[config.mk]
export PLATFORM = asap7
export DESIGN_NAME = sdram_pattern_master
export DESIGN_NICKNAME = d
export VERILOG_FILES = /design/src/rtl/sdram_pattern_pkg.sv /design/src/rtl/sdram_pattern_master_pattern_gen.sv /design/src/rtl/sdram_pattern_master.sv
export SDC_FILE = /design/constraint.sdc
export NUM_CORES = 1
export LEC_CHECK = 0
export ABC_AREA = 1
export BUFFER_PORTS_ARGS = -buffer_cell BUFx2_ASAP7_75t_R
export CORE_AREA = 1 1 28.1 39.1
export CORNER = TC
export DETAILED_ROUTE_END_ITERATION = 8
export DIE_AREA = 0 0 29.1 40.1
export PLACE_DENSITY = 0.51
export SETUP_SLACK_MARGIN = 30.0
export SYNTH_ARGS = -nofsm -noshare
export SYNTH_HDL_FRONTEND = slang
export SYNTH_HIERARCHICAL = 1
export SYNTH_MINIMUM_KEEP_SIZE = 0
export SYNTH_SLANG_ARGS = --single-unit
[constraint.sdc]
# times in ps, capacitances in fF
create_clock -name clk_clk -period 655 [get_ports clk_clk]
set_input_delay 32.75 -clock clk_clk [delete_from_list [all_inputs] [get_ports clk_clk]]
set_output_delay 32.75 -clock clk_clk [all_outputs]
set_load 2 [all_outputs]
[src/rtl/sdram_pattern_pkg.sv]
// Shared types and constants for the SDRAM pattern tester.
package sdram_pattern_pkg;

  typedef enum logic [2:0] {
    ST_IDLE,
    ST_WRITE,
    ST_READ,
    ST_DRAIN,
    ST_DONE
  } state_e;

  typedef enum logic [1:0] {
    PAT_INC  = 2'd0,
    PAT_LFSR = 2'd1,
    PAT_ALT  = 2'd2,
    PAT_WALK = 2'd3
  } pattern_e;

  localparam logic [15:0] LFSR_SEED = 16'hACE1;
  // Taps 16,14,13,11 of a right-shifting Fibonacci LFSR sit at bits 0,2,3,5.
  localparam logic [15:0] LFSR_TAPS = 16'h002D;

  function automatic logic [15:0] lfsr_step(input logic [15:0] s);
    return {^(s & LFSR_TAPS), s[15:1]};
  endfunction

endpackage

[src/rtl/sdram_pattern_master_pattern_gen.sv]
// Per-word test pattern generator; data_o is the pattern for the current word index.
module pattern_gen
  import sdram_pattern_pkg::*;
#(
  parameter int unsigned DATA_W = 16
) (
  input  logic              clk_i,
  input  logic              rst_ni,
  input  logic              clear_i,
  input  logic              advance_i,
  input  pattern_e          pattern_i,
  output logic [DATA_W-1:0] data_o
);

  logic [15:0] idx_q, idx_d;
  logic [15:0] lfsr_q, lfsr_d;
  logic [15:0] word;

  always_comb begin
    idx_d  = idx_q;
    lfsr_d = lfsr_q;
    if (clear_i) begin
      idx_d  = '0;
      lfsr_d = LFSR_SEED;
    end else if (advance_i) begin
      idx_d  = idx_q + 16'd1;
      lfsr_d = lfsr_step(lfsr_q);
    end
  end

  always_ff @(posedge clk_i or negedge rst_ni) begin
    if (!rst_ni) begin
      idx_q  <= '0;
      lfsr_q <= LFSR_SEED;
    end else begin
      idx_q  <= idx_d;
      lfsr_q <= lfsr_d;
    end
  end

  always_comb begin
    word = idx_q;
    unique case (pattern_i)
      PAT_INC:  word = idx_q;
      PAT_LFSR: word = lfsr_q;
      PAT_ALT:  word = idx_q[0] ? 16'hAAAA : 16'h5555;
      PAT_WALK: word = 16'd1 << idx_q[3:0];
    endcase
  end

  assign data_o = DATA_W'(word);

endmodule

[src/rtl/sdram_pattern_master.sv]
// Avalon-MM master that writes a pattern over an SDRAM word range, reads it back
// with pipelined reads and reports mismatch statistics.
module sdram_pattern_master
  import sdram_pattern_pkg::*;
#(
  parameter int unsigned ADDR_W   = 25,
  parameter int unsigned DATA_W   = 16,
  parameter int unsigned MAX_PEND = 4,
  parameter int unsigned LEN_W    = 24
) (
  input  logic                  clk_clk,
  input  logic                  reset_reset_n,
  input  logic                  start,
  input  logic [ADDR_W-1:0]     cfg_base,
  input  logic [LEN_W-1:0]      cfg_len,
  input  logic [1:0]            cfg_pattern,
  output logic [ADDR_W-1:0]     avm_address,
  output logic                  avm_read,
  output logic                  avm_write,
  output logic [DATA_W-1:0]     avm_writedata,
  output logic [DATA_W/8-1:0]   avm_byteenable,
  input  logic                  avm_waitrequest,
  input  logic [DATA_W-1:0]     avm_readdata,
  input  logic                  avm_readdatavalid,
  output logic                  busy,
  output logic                  done,
  output logic                  pass,
  output logic [15:0]           err_count,
  output logic [ADDR_W-1:0]     first_err_addr,
  output logic [9:0]            leds
);

  localparam int unsigned PEND_W = $clog2(MAX_PEND + 1);

  state_e              state_q, state_d;
  pattern_e            pat_q, pat_d;
  logic [ADDR_W-1:0]   base_q, base_d, ferr_q, ferr_d;
  logic [LEN_W-1:0]    len_q, len_d, idx_q, idx_d, rx_q, rx_d;
  logic [PEND_W-1:0]   pend_q, pend_d;
  logic [15:0]         err_q, err_d;
  logic                busy_q, busy_d, done_q, done_d, pass_q, pass_d;
  logic [DATA_W-1:0]   iss_data, rsp_data;
  logic                go, wr_acc, rd_acc, rsp_in, last_idx;

  assign go       = start && (state_q == ST_IDLE || state_q == ST_DONE);
  assign wr_acc   = avm_write && !avm_waitrequest;
  assign rd_acc   = avm_read && !avm_waitrequest;
  assign rsp_in   = avm_readdatavalid && (state_q == ST_READ || state_q == ST_DRAIN)
                    && (rx_q != len_q);
  assign last_idx = (idx_q == len_q - LEN_W'(1));

  // Issue-side generator restarts at the WRITE->READ turn so it is ready for reuse.
  pattern_gen #(.DATA_W(DATA_W)) u_iss_gen (
    .clk_i     (clk_clk),
    .rst_ni    (reset_reset_n),
    .clear_i   (go || (wr_acc && last_idx)),
    .advance_i (wr_acc),
    .pattern_i (pat_q),
    .data_o    (iss_data)
  );

  pattern_gen #(.DATA_W(DATA_W)) u_rsp_gen (
    .clk_i     (clk_clk),
    .rst_ni    (reset_reset_n),
    .clear_i   (go),
    .advance_i (rsp_in),
    .pattern_i (pat_q),
    .data_o    (rsp_data)
  );

  always_comb begin
    state_d = state_q;
    pat_d   = pat_q;
    base_d  = base_q;
    len_d   = len_q;
    idx_d   = idx_q;
    rx_d    = rx_q;
    pend_d  = pend_q;
    err_d   = err_q;
    ferr_d  = ferr_q;
    busy_d  = busy_q;
    done_d  = done_q;
    pass_d  = pass_q;
    if (go) begin
      base_d = cfg_base & ~ADDR_W'(1);
      len_d  = cfg_len;
      pat_d  = pattern_e'(cfg_pattern);
      idx_d  = '0;
      rx_d   = '0;
      pend_d = '0;
      err_d  = '0;
      ferr_d = '0;
      if (cfg_len == '0) begin
        state_d = ST_DONE;
        busy_d  = 1'b0;
        done_d  = 1'b1;
        pass_d  = 1'b1;
      end else begin
        state_d = ST_WRITE;
        busy_d  = 1'b1;
        done_d  = 1'b0;
        pass_d  = 1'b0;
      end
    end else begin
      unique case (state_q)
        ST_WRITE: if (wr_acc) begin
          if (last_idx) begin
            idx_d   = '0;
            state_d = ST_READ;
          end else begin
            idx_d = idx_q + LEN_W'(1);
          end
        end
        ST_READ: if (rd_acc) begin
          idx_d = idx_q + LEN_W'(1);
          if (last_idx) state_d = ST_DRAIN;
        end
        ST_DRAIN: if (rx_q == len_q) begin
          state_d = ST_DONE;
          busy_d  = 1'b0;
          done_d  = 1'b1;
          pass_d  = (err_q == '0);
        end
        default: ;
      endcase
      pend_d = pend_q + PEND_W'(rd_acc) - PEND_W'(rsp_in);
      if (rsp_in) begin
        rx_d = rx_q + LEN_W'(1);
        if (avm_readdata != rsp_data) begin
          if (err_q != 16'hFFFF) err_d = err_q + 16'd1;
          if (err_q == '0) ferr_d = base_q + (ADDR_W'(rx_q) << 1);
        end
      end
    end
  end

  always_ff @(posedge clk_clk or negedge reset_reset_n) begin
    if (!reset_reset_n) begin
      state_q <= ST_IDLE;
      pat_q   <= PAT_INC;
      base_q  <= '0;
      len_q   <= '0;
      idx_q   <= '0;
      rx_q    <= '0;
      pend_q  <= '0;
      err_q   <= '0;
      ferr_q  <= '0;
      busy_q  <= 1'b0;
      done_q  <= 1'b0;
      pass_q  <= 1'b0;
    end else begin
      state_q <= state_d;
      pat_q   <= pat_d;
      base_q  <= base_d;
      len_q   <= len_d;
      idx_q   <= idx_d;
      rx_q    <= rx_d;
      pend_q  <= pend_d;
      err_q   <= err_d;
      ferr_q  <= ferr_d;
      busy_q  <= busy_d;
      done_q  <= done_d;
      pass_q  <= pass_d;
    end
  end

  assign avm_write      = (state_q == ST_WRITE);
  assign avm_read       = (state_q == ST_READ) && (pend_q < PEND_W'(MAX_PEND));
  assign avm_address    = base_q + (ADDR_W'(idx_q) << 1);
  assign avm_writedata  = iss_data;
  assign avm_byteenable = '1;

  assign busy           = busy_q;
  assign done           = done_q;
  assign pass           = pass_q;
  assign err_count      = err_q;
  assign first_err_addr = ferr_q;
  assign leds           = {err_q[5:0], done_q & ~pass_q, pass_q, done_q, busy_q};

endmodule

# Word-level counts from Yosys, hierarchy flattened
# Index checks and enable logic that the tools add are counted.
# totals
ff_bits	212
inputBits	72
# classes
addsub	10
n_lt_le_gt_ge	1
n_eq_ne	17
muxes	47
bitwise_logic	2
n_shift	2
n_reduce_logical	31
# ops
cell	count
$mux W16	14
$mux W24	6
$pmux W16 S4	2
$mux W25	4
$add A25 B25 Y25	2
$add A16 B1 Y16 const B	3
$add A24 B1 Y24 const B	2
$eq A24 B24 Y1	2
$pmux W24 S2	1
$reduce_xor A16 Y1	2
$shl A1 B4 Y16 const A	2
$logic_not A24 Y1	1
$mux W3	8
$ne A24 B24 Y1	1
$sub A24 B1 Y24 const B	1
$logic_not A16 Y1	1
$ne A16 B16 Y1	1
$ne A16 B16 Y1 const B	1
$reduce_bool A2 Y1	7
$mux W1	11
$pmux W3 S3	1
$reduce_and A3 Y1	3
$logic_and A1 B1 Y1	7
$eq A3 B2 Y1 const B	2
20 further kinds	25

# Depth between registers and ports, before layout
# Gate-level depths: netlist of run 1.
# depth
depth_word	6
ltp_mapped	20
mapped_depth_nobuf	18

# Hierarchy
# Netlist of run 1, hierarchy kept.
# by_module_without_submodules
module	area_each_um2	n_inst	cells_per_inst
sdram_pattern_master	190.692	1	1508
pattern_gen	32.134	2	257

# Worst setup path after synthesis of run 1
# OpenSTA, ideal clock, no wires.
# synth_timing
path_type	reg2reg
start	register len_q[1]
end	register u_iss_gen.idx_q[14]
slack_ps	133.6
period_less_slack_ps	521.4
n_path_buf	1
arrival_time_ps	500.2
t_required_ps	633.8
stages_incl_launch_ff	19
path_cell_list	DFFASRHQNx1 > NAND2x2 > NOR2x2 > NAND2x2 > NOR2x2 > NAND2x2 > XOR2x1 > XOR2x1 > NOR2x1 > NAND2x1 > NOR3x1 > AO21x1 > BUFx4f > NOR2x2 > NOR2x2 > NAND2x2 > NOR3x1 > AND2x2 > NOR2x2
# synth_via
elab_chain_len	5
# synth_rtl
item	line	source
start: declaration	sdram_pattern_master.sv:38	logic [LEN_W-1:0] len_q, len_d, idx_q, idx_d, rx_q, rx_d;
start signal: assignment	sdram_pattern_master.sv:155	len_q <= len_d;
$sub A24 B1 Y24 *	sdram_pattern_master.sv:50	assign last_idx = (idx_q == len_q - LEN_W'(1));
$eq A24 B24 Y1 *	sdram_pattern_master.sv:50	
$logic_and A1 B1 Y1 *	sdram_pattern_master.sv:56	.clear_i (go || (wr_acc && last_idx)),
$logic_or A1 B1 Y1 *	sdram_pattern_master.sv:56	
$mux W16 / $reduce_bool A2 Y1 (equally long branches)	n/a	
end signal: assignment	sdram_pattern_master_pattern_gen.sv:36	idx_q <= idx_d;
end: declaration	sdram_pattern_master_pattern_gen.sv:15	logic [15:0] idx_q, idx_d;
# Mark *: on every way between the ends. The rest lies on a longest branch, timed or not.
# A chain may end at the register's enable or synchronous reset.

# Final worst setup path of run 1
# layout_timing
start	register len_q[1]
end	register u_iss_gen.idx_q[7]
# Same word-level chain as after synthesis.

==> summary.md, run 1 <==
| Metric | Value |
|---|---|
| Leak pwr | `around 270 nW` |
| Effective utilization at floorplan | `24.9%` |
| H-Tree Depth | `1` |
| Startpoint Class | `flop` |
| Pin count of the biggest net entering global routing | `88` |
| Worst hold path startpoint | `cfg_len[8]` |
| Hold Path Stages | `4` |
| Period minus WS final | `588 ps` |
| Reg-to-reg endpoint | `u_iss_gen/idx_q[7]` |
| Area grow syn2layout | `16.0%` |
| Count leader, synth | `INVx1` |
| Nets | `between 2000 and 3000` |
| Crit share post-route | `89.8%` |
| Endpoints failing hold | `0` |
| DP HPWL | `4860 um` |
| Dominant cells by area after synthesis | `DFFASRHQNx1 31%, AO21x1 7.1%, NOR2x1 6.9%, XOR2x2 6.8%, NAND2x1 6.4%` |
| Mapped Avg Cell Area | `0.126 sq um` |
| Yosys warning total | `34` |
| Seq/Total Area, Yosys | `31.4%` |
| GPL Wtd Cong | `around 0.54` |
| Clock Sinks | `211` |
| Fin util | `28.9%` |
| Synth Instances | `2022` |
| RSZ-0062 raised after global routing | `false` |
| Number of DRC markers in iteration 0 | `304` |
| Routed wire length | `6240 um` |
| Fin cells | `2828` |
| Vias in the first global route | `16900` |
| WHS Endpoint | `len_q[8]` |
| Ports | `171` |
| R2R cell count | `17` |
| Setup CP Type | `reg2reg` |
| Max-slew violations | `0` |
| R2r setup slk | `about 67 ps` |
| Share of the synthesized area in the top cell type | `31.4%` |
| RR Startpoint | `len_q[1]` |
| First-pass GRT wire length | `9490 um` |
| I/O Buffers | `165` |
| Post-Place Setup Slack | `68.4 ps` |
| Hold buffers post-CTS | `140` |
| Cell Pwr Density | `2230 nW/um^2` |
| CTS tree | `built` |
| Critical Path Fanout Max | `11` |
| Die Span Y | `40.1 um` |
| DRC | `0` |
| Number of buffers created by CTS | `16` |
| Synth top cells by count | `256 x INVx1, 211 x DFFASRHQNx1, 207 x AO21x1` |
| Flops & latches, synth | `roughly 210` |
| Via/cell ratio | `about 6.4` |
| Core Box Area | `1020 sq um` |
| Antenna Cells | `0` |
| Max cap viols | `0` |
| Routed WL per cell | `~2.2 um` |
| Routed Antenna Nets | `0` |
| Worst EP arrival | `656 ps` |
| FP Rows | `140` |
| Top FF cell, synth | `DFFASRHQNx1` |
| Setup violators final | `0` |
| Slew HR | `between 30 and 40%` |
| Slew of the pin with the lowest slew margin | `212 ps` |
| Total congestion overflow | `0` |
| VDD IR max | `2.77 mV` |
| 1st-pass router iterations | `7` |
| Status | `finished clean` |
| Synth area leader | `DFFASRHQNx1` |
| Clk Latency, worst-skew pair | `88 ps` |
| Async S/R FF share, synth | `100%` |
| Fraction of layout cells with a size suffix above 1 | `about 29%` |
| Synthesized area | `255 sq um` |
| GR Util All Layers | `6.35%` |
| Setup TNS | `0 ps` |
| Root buffer cell | `BUFx8` |
| Layout Skew | `9.04 ps` |
| Setup crit end kind | `flop` |
| Horiz. Die Dim | `~29 um` |
| M3 routed WL | `3110 um` |
| Max Root-Sink Buffers | `3` |
| Die footprint | `1170 sq um` |
| WL M2 | `2630 um` |
| Hold Path Class | `in2reg` |
| M4 WL post-DR | `380 um` |
| Setup ws final | `66.9 ps` |
| DR vias | `approximately 18000` |
| Distinct cells, synth | `48` |
| Worst-path clk slew | `15 ps` |
| Post-CTS Setup Repair Bufs | `0` |
| Placed Cells incl. Taps | `2662` |
| Fmax | `1700 MHz` |
| Req. time, crit path | `723 ps` |
==> kinds of logic after synthesis <==
kind of cell | after synthesis | share of synthesized area [%]
xor gates and xnor gates | 170 | 10.7
AOI/OAI and AO/OA | 468 | 19.3
adders and majority gates | 5 | 0.372
DFF | 211 | 31.4
other | 4 | 0.0686
and+or+nand+nor | 795 | 30.1
buffers and inverters | 369 | 8.06
==> placed cells by master, fill, tap and decap left out, types with 47 or more instances in the layout <==
master and instances:
OAI21x1 131, BUFx2 306, XNOR2x2 58, INVx1 255
NOR2x1 200, AO21x1 207, TIEHIx1 213, DFFASRHQNx1 211
AND2x2 123, XOR2x2 108, AOI21x1 47, NAND2x1 186
AND3x1 92
==> through the flow <==
stage / hold slack, ps / area (sq um) / power [mW]
CTS: 0.573 / 296 / 0.666
floorplan: 6.08 / 264 / 0.302
finish: 6.56 / 296 / 0.659
global placement: 51.4 / 279 / 0.322
detailed placement: 50.0 / 279 / 0.322
global route: 1.00 / 296 / 0.682
==> power breakdown <==
part / leakage [nW] / internal (mW) / switching (mW)
clock: 9.06 / 0.183 / 0.148
sequential: 35.7 / 0.262 / 0.00416
combinational: 227 / 0.0269 / 0.0336
==> worst max-delay path by stage <==
stage | from | to
final | len_q[1] | u_iss_gen/idx_q[7]
after global routing | len_q[1] | u_iss_gen/idx_q[13]
after CTS | len_q[1] | u_iss_gen/idx_q[7]
after detailed placement | len_q[1] | u_iss_gen/idx_q[13]
after global placement | len_q[1] | u_iss_gen/idx_q[14]
after floorplan | len_q[1] | u_iss_gen/idx_q[14]
==> registers in the layout, indices dropped and copies added (netlist names) <==
| register | flops |
|---|---|
| len_q | 24 |
| busy | 1 |
| err_count | 16 |
| first_err_addr | 24 |
| pend_q | 3 |
| u_rsp_gen/idx_q | 16 |
| pat_q | 2 |
| u_iss_gen/lfsr_q | 16 |
| base_q | 24 |
| u_rsp_gen/lfsr_q | 16 |
| done | 1 |
| idx_q | 24 |
| state_q | 3 |
| u_iss_gen/idx_q | 16 |
| pass | 1 |
| rx_q | 24 |
==> worst max-delay path, cell delays in order, from the launching register on <==
cell and delay (ps):
DFFASRHQNx1 86, NAND2x2 47, NOR2x2 34, NAND2x2 29
NOR2x2 29, NAND2x2 17, XOR2x1 26, XOR2x1 35
NOR2x1 17, NAND2x1 15, NOR3x1 26, AO21x1 62
NOR2x2 29, NOR2x2 25, NAND2x2 25, NOR2x1 21
AOI21x1 16, OA21x2 23
==> layout make-up <==
class	count	area (sq um)
fill	5013	727
multi-input combinational	1438	154
sequential	211	80.0
timing repair buffer	324	24.2
inverter	263	11.6
tap	351	10.2
tie	215	9.40
clock buffer	23	5.76
clock inverter	3	0.233
==> routing by layer <==
layer  global-route usage (%)  vias to the layer above  share of wire (%)
M7                          0                        -              0.016
M6                          0                        2                  0
M5                      0.779                        2                1.7
M4                       1.64                       70                6.1
M3                       13.4                      584                 50
M2                       14.9                    10200                 42
M1                          -                     7208                  -
Power figures use the tool's default switching activity.
==> inputs of run 2 (changes only) <==
--- a/config.mk
+++ b/config.mk
@@ -7,11 +7,11 @@
 export LEC_CHECK = 0
 export ABC_AREA = 1
 export BUFFER_PORTS_ARGS = -buffer_cell BUFx2_ASAP7_75t_R
-export CORE_AREA = 1 1 28.1 39.1
+export CORE_AREA = 1 1 18.4 25.5
 export CORNER = TC
 export DETAILED_ROUTE_END_ITERATION = 8
-export DIE_AREA = 0 0 29.1 40.1
-export PLACE_DENSITY = 0.51
+export DIE_AREA = 0 0 19.4 26.5
+export PLACE_DENSITY = 0.91
 export SETUP_SLACK_MARGIN = 30.0
 export SYNTH_ARGS = -nofsm -noshare
 export SYNTH_HDL_FRONTEND = slang
==> run 2 against run 1 <==
Against the previous run:
- die area down 56%
- maximum frequency down 1.4%
- critical path depth unchanged
- worst setup slack worse by 8.4 ps
- cell area down 2.8%
- clock power down 10%
- combinational power down 2%
- sequential cell count unchanged
- critical endpoint unchanged
- largest cell class unchanged
- highest routed layer is now M5
==> summary.md, run 2 (synthesis gave the netlist of run 1 again) <==
| Metric | Value |
|---|---|
| Status | `finished clean` |
| RR Startpoint | `len_q[0]` |
| Die footprint | `514 sq um` |
| Antenna Cells | `0` |
| Die Span Y | `about 27 um` |
| Most common cell after layout, fill and taps aside | `BUFx2` |
| Hold Path Stages | `4` |
| R2r setup slk | `58 ps` |
| Period minus WS final | `597 ps` |
| Leak pwr | `265 nW` |
| Hold Path Class | `in2reg` |
| Fin util | `between 60% and 70%` |
| Worst hold path startpoint | `cfg_base[3]` |
| CTS tree | `built` |
| Slew HR | `approximately 26%` |
| DP HPWL | `4200 um` |
| RSZ-0062 raised after global routing | `false` |
| Worst EP arrival | `about 660 ps` |
| Post-Place Setup Slack | `67.3 ps` |
| Clock Sinks | `around 210` |
| Total power after layout | `slightly above 600 uW` |
| DR vias | `approximately 19000` |
| Via/cell ratio | `between 7 and 8` |
| Critical Path Fanout Max | `12` |
| Layout Skew | `9.29 ps` |
| Endpoints failing hold | `0` |
| Setup violators final | `0` |
| Commonest non-fill, non-tap cells in the layout | `274 x BUFx2, 255 x INVx1, 213 x TIEHIx1, 211 x DFFASRHQNx1, 207 x AO21x1` |
| Setup TNS | `0 ps` |
| Max Root-Sink Buffers | `3` |
| Worst-path clk slew | `roughly 16 ps` |
| Max-slew violations | `0` |
| Pin count of the biggest net entering global routing | `117` |
| Reg-to-reg endpoint | `u_iss_gen/idx_q[7]` |
| First-pass GRT wire length | `roughly 8600 um` |
| Area grow syn2layout | `12.7%` |
| Total congestion overflow | `0` |
| H-Tree Depth | `1` |
| Startpoint Class | `flop` |
| FP Rows | `90` |
| Vias in the first global route | `around 18000` |
| Fraction of layout cells with a size suffix above 1 | `28.2%` |
| GPL Wtd Cong | `0.583` |
| R2R cell count | `17` |
| Worst hold slack | `2.83 ps` |
| Core Box Area | `421 sq um` |
| Crit share post-route | `91.1%` |
| VDD IR max | `1.85 mV` |
| Slew of the pin with the lowest slew margin | `238 ps` |
| Number of buffers created by CTS | `14` |
| Effective utilization at floorplan | `60.5%` |
| Setup crit end kind | `flop` |
| Fmax | `1680 MHz` |
| Horiz. Die Dim | `19.4 um` |
| Routed wire length | `5430 um` |
| Req. time, crit path | `720 ps` |
| I/O Buffers | `165` |
| Setup ws final | `a little under 60 ps` |
| Nets | `2508` |
| GR Util All Layers | `roughly 12%` |
| DRC | `0` |
| Slowest stage delay, CP | `85 ps` |
| Routed WL per cell | `2.07 um` |
| Ports | `171` |
| Clk Latency, worst-skew pair | `85 ps` |
| CP max stage cell | `DFFASRHQNx1` |
| WHS Endpoint | `base_q[3]` |
| Root buffer cell | `BUFx8` |
| 1st-pass router iterations | `4` |
| Crit path cell chain | `NAND2x2, NOR2x2, NAND2x2, NOR2x2, NAND2x2, XOR2x1, XOR2x1, NOR2x1, NAND2x1, NOR3x1, AO21x1, NOR2x2, NOR2x2, NAND2x2, NOR2x1, AOI21x1, OA21x2` |
| Max cap viols | `0` |
| Setup CP Type | `reg2reg` |
| Cell Pwr Density | `2170 nW/um^2` |
| Number of DRC markers in iteration 0 | `380` |
| Routed Antenna Nets | `0` |
## run 2: repair_timing
action	in CTS	in global routing
resized for setup	0	0
setup buffers	0	0
hold buffers	107	1
endpoints found under the hold margin	111	1
## run 2: through the flow
step           cells  cell area, sq um
2_1_floorplan   2233               264
3_3_place_gp    2488               274
3_5_place_dp    2488               274
4_1_cts         2619               287
5_1_grt         2620               287
6_report        2620               287
## run 2: cell type report
class | instances | area, sq um
clock inverters | 6 | 0.612
repair buffers | 289 | 21.6
well taps | 180 | 5.25
fillers | 1968 | 134
tie cells | 215 | 9.40
multi-input cells | 1438 | 154
clock buffers | 18 | 4.69
inverters | 263 | 11.6
flip-flops and latches | 211 | 80.0
## run 2: report_power, final
part,total (mW),internal (mW),switching [mW]
clock,0.298,0.155,0.143
sequential,0.266,0.262,0.00448
combinational,0.0595,0.0268,0.0325
total,0.624,0.444,0.180
## run 2: worst max path at each step
stage / start / end / slack [ps] / depth (start not counted)
after global routing: len_q[0] / u_iss_gen/idx_q[7] / 40 / 17
final: len_q[0] / u_iss_gen/idx_q[7] / 58 / 17
after CTS: len_q[0] / u_iss_gen/idx_q[14] / 63 / 17
after floorplan: len_q[1] / u_iss_gen/idx_q[14] / 134 / 18
after detailed placement: len_q[0] / u_iss_gen/idx_q[14] / 67 / 17
after global placement: len_q[1] / u_iss_gen/idx_q[14] / 82 / 17
## run 2: layer usage
metal  track usage [%]  vias up  wire (um)
M3                30.2     1264       3070
M5                1.86        0        101
M1                   -     7130          -
M2                25.4    10100       1710
M7                   0        -          0
M4                2.43      103        542
M6                   0        0          0
## run 2: critical path, delay by kind of cell (launching register included)
| family | cells | cell delay (ps) |
|---|---|---|
| simple gates | 12 | 319 |
| compound gates | 3 | 101 |
| flops | 1 | 85 |
| xor+xnor | 2 | 61 |
==> inputs of run 3 (changes only) <==
--- a/config.mk
+++ b/config.mk
@@ -7,14 +7,12 @@
 export LEC_CHECK = 0
 export ABC_AREA = 1
 export BUFFER_PORTS_ARGS = -buffer_cell BUFx2_ASAP7_75t_R
-export CORE_AREA = 1 1 18.4 25.5
+export CORE_AREA = 1 1 21.8 30.3
 export CORNER = TC
 export DETAILED_ROUTE_END_ITERATION = 8
-export DIE_AREA = 0 0 19.4 26.5
-export PLACE_DENSITY = 0.91
+export DIE_AREA = 0 0 22.8 31.3
+export PLACE_DENSITY = 0.73
 export SETUP_SLACK_MARGIN = 30.0
 export SYNTH_ARGS = -nofsm -noshare
 export SYNTH_HDL_FRONTEND = slang
-export SYNTH_HIERARCHICAL = 1
-export SYNTH_MINIMUM_KEEP_SIZE = 0
 export SYNTH_SLANG_ARGS = --single-unit
==> run 3 against run 2 <==
Against the previous run:
- first-iteration DRC count is 8.9% higher
- maximum frequency is 10% higher
- sequential power is 89% higher
- critical path depth is 3 lower
- cell area is 5.2% higher
- largest cell class unchanged
- largest power group is now combinational logic
- die area is 39% higher
- critical endpoint is now idx_q[21]
- hold slack better by 0.89 ps
==> summary.md, run 3 <==
| Metric | Value |
|---|---|
| Status | `finished clean` |
| Clk Latency, worst-skew pair | `84 ps` |
| RSZ-0062 raised after global routing | `false` |
| Clock Sinks | `211` |
| Count leader, synth | `INVx1` |
| Ports | `171` |
| Hold Path Class | `in2reg` |
| Fin util | `50.0%` |
| Horiz. Die Dim | `22.8 um` |
| Via/cell ratio | `6.93` |
| Routed WL per cell | `2.13 um` |
| CP bufs+invs | `2` |
| Top FF cell, synth | `DFFASRHQNx1` |
| Number of buffers created by CTS | `14` |
| Post-CTS resize count | `0` |
| Slew HR | `25.0%` |
| Worst EP arrival | `between 600 and 700 ps` |
| Commonest non-fill, non-tap cells in the layout | `298 x INVx1, 282 x BUFx2, 265 x NAND2x1, 252 x NOR2x1, 213 x TIEHIx1` |
| Setup TNS | `0 ps` |
| Post-Place Setup Slack | `114 ps` |
| XOR/XNOR Fraction of Synth Area | `between 10% and 20%` |
| DR top layer | `M6` |
| CTS tree | `built` |
| I/O Buffers | `165` |
| Reg power frac | `26.4%` |
| Synth top cells by count | `299 x INVx1, 265 x NAND2x1, 252 x NOR2x1` |
| M3 routed WL | `3360 um` |
| Routed Antenna Nets | `0` |
| Area grow syn2layout | `12.4%` |
| Switching power | `895 uW` |
| Effective utilization at floorplan | `~44%` |
| Simple-gate portion of the synthesized area | `29.8%` |
| Synth area leader | `DFFASRHQNx1` |
| Post-synthesis adder-cell area fraction | `0.228%` |
| Crit path cell chain | `NAND2x2, NOR2x2, NAND2x2, NOR2x1, XOR2x2, NOR2x2, INVx2, NOR2x1, NAND2x1, NOR2x1, NAND2x2, OAI21x1, BUFx3, OAI21x1` |
| Seq/Total Area, Yosys | `between 20% and 30%` |
| Antenna Cells | `0` |
| Stages on the worst setup path | `14` |
| Synth Instances | `around 2200` |
| Kind of cell adding the most delay to the critical path | `simple AND/OR/NAND/NOR gates` |
| Fraction of layout cells with a size suffix above 1 | `around a quarter` |
| Max cap viols | `0` |
| Distinct cells, synth | `41` |
| Setup ws final | `113 ps` |
| Compound-cell area share of the yosys netlist | `20.2%` |
| Most common cell after layout, fill and taps aside | `INVx1` |
| Routed wire length | `5930 um` |
| DR vias | `19400` |
| Nets | `2642` |
| Dominant cells by area after synthesis | `DFFASRHQNx1 30%, XOR2x2 8.8%, NAND2x1 8.6%, OAI21x1 8.5%, NOR2x1 8.2%` |
| Hold Path Stages | `4` |
| Setup violators final | `0` |
| Placed inst area | `roughly 290 sq um` |
| Req. time, crit path | `717 ps` |
| First-pass GRT wire length | `approximately 9300 um` |
| R2R cell count | `14` |
| Max Root-Sink Buffers | `3` |
| FP Rows | `108` |
| Vias in the first global route | `18400` |
| Critical Path Fanout Max | `10` |
| Final Instance Area | `302 sq um` |
| VDD IR max | `3.15 mV` |
| Int Pwr | `1.00 mW` |
| Die Span Y | `31.3 um` |
| Slew of the pin with the lowest slew margin | `240 ps` |
| H-Tree Depth | `1` |
| Power share of the clock group | `16.2%` |
| CP max stage cell | `DFFASRHQNx1` |
| Fmax | `1850 MHz` |
| Pin count of the biggest net entering global routing | `62` |
| Cell Pwr Density | `6280 nW/um^2` |
| WL M2 | `1990 um` |
| Synthesized area | `269 sq um` |
| Root buffer cell | `BUFx8` |
| Layout Skew | `8.33 ps` |
| Startpoint Class | `flop` |
| Switching Share | `47.1%` |
| GR Util All Layers | `9.89%` |
| Endpoints failing hold | `0` |
| Total congestion overflow | `0` |
| Core Box Area | `605 sq um` |
| Main combinational cell family by area after synthesis | `simple AND/OR/NAND/NOR gates` |
| Setup CP Type | `reg2reg` |
| Combinational Power Share | `57.4%` |
| Max-slew violations | `0` |
| Crit share post-route | `82.7%` |
| Share of the synthesized area in the top cell type | `~30%` |
| Setup crit end kind | `flop` |
| Die footprint | `714 sq um` |
| Flops & latches, synth | `211` |
| Worst-path clk slew | `18 ps` |
| Slowest stage delay, CP | `98 ps` |
| M4 WL post-DR | `roughly 430 um` |
| DRC | `0` |
| Number of DRC markers in iteration 0 | `414` |
| 1st-pass router iterations | `4` |
| Yosys warning total | `1` |
| Period minus WS final | `542 ps` |
| GPL Wtd Cong | `0.604` |
| Total power after layout | `1.90 mW` |
| Async S/R FF share, synth | `100%` |
| Leak pwr | `222 nW` |
| DP HPWL | `4690 um` |
| Mapped Avg Cell Area | `0.124 sq um` |
==> run 3: cell types whose count changed after synthesis, sizes merged, moves of 33 or more <==
cell	delta
AND2	-40
AO21	-33
INV	+40
NAND2	+77
NOR2	+42
OAI21	+66
XOR2	+37
==> run 3: stage by stage <==
stage	std cells	hold WS, ps
final	2791	3.72
after global placement	2649	53.0
after global routing	2791	0.344
after detailed placement	2649	55.4
after floorplan	2377	6.08
after CTS	2791	0.0372
==> run 3: power groups by stage <==
stage	registers, mW	logic (mW)	clock network [mW]
6_report	0.502	1.09	0.307
5_1_grt	0.508	1.14	0.322
4_1_cts	0.503	1.09	0.311
3_5_place_dp	0.509	1.07	0
3_3_place_gp	0.507	1.06	0
2_1_floorplan	0.434	0.986	0
==> run 3: cell type report <==
type	instances	area, sq um
clock buffer	18	4.96
clock inverter	6	0.496
fill	3065	302
inverter	303	13.3
multi-input combinational	1520	165
sequential	211	80.0
tap	216	6.30
tie	215	9.40
timing repair buffer	302	22.4
==> run 3: tightest hold or removal path, stage by stage <==
cell,delay [ps]
BUFx2,15
BUFx2,17
BUFx2,18
AO21x1,20
==> run 3: path summary, 6_finish.rpt <==
check | slack, ps | start | to
min in group asynchronous | 8 | reset_reset_n | u_rsp_gen.idx_q[11]
setup reg to reg | 113 | len_q[0] | idx_q[21]
hold / removal | 4 | cfg_base[3] | base_q[3]
setup / recovery | 113 | len_q[0] | idx_q[21]
max in group asynchronous | 481 | reset_reset_n | u_iss_gen.lfsr_q[13]
hold reg to reg | 55 | u_iss_gen.lfsr_q[15] | u_iss_gen.lfsr_q[14]
==> run 3: logic make-up (layout without fill, tap and decap cells) <==
group / count (synthesis) / in the layout
AND/OR/NAND/NOR: 830 / 830
AO/OA/AOI/OAI: 498 / 498
XOR/XNOR: 189 / 189
flip-flops: 211 / 211
buffers and inverters: 431 / 629
other: 2 / 215
adder cells (fa/ha/maj): 3 / 3
==> run 3: routing by layer <==
metal	up-vias	track usage (%)
M2	10800	20.5
M7	-	0
M4	113	1.16
M3	984	23.9
M1	7468	-
M6	0	0
M5	2	1.72
==> run 3: repair_timing <==
| action | 4_1_cts | 5_1_grt |
|---|---|---|
| hold buffers | 118 | 0 |
| endpoints found under the hold margin | 137 | 0 |
| setup buffers | 0 | 0 |
| setup endpoints to repair | 0 | 0 |
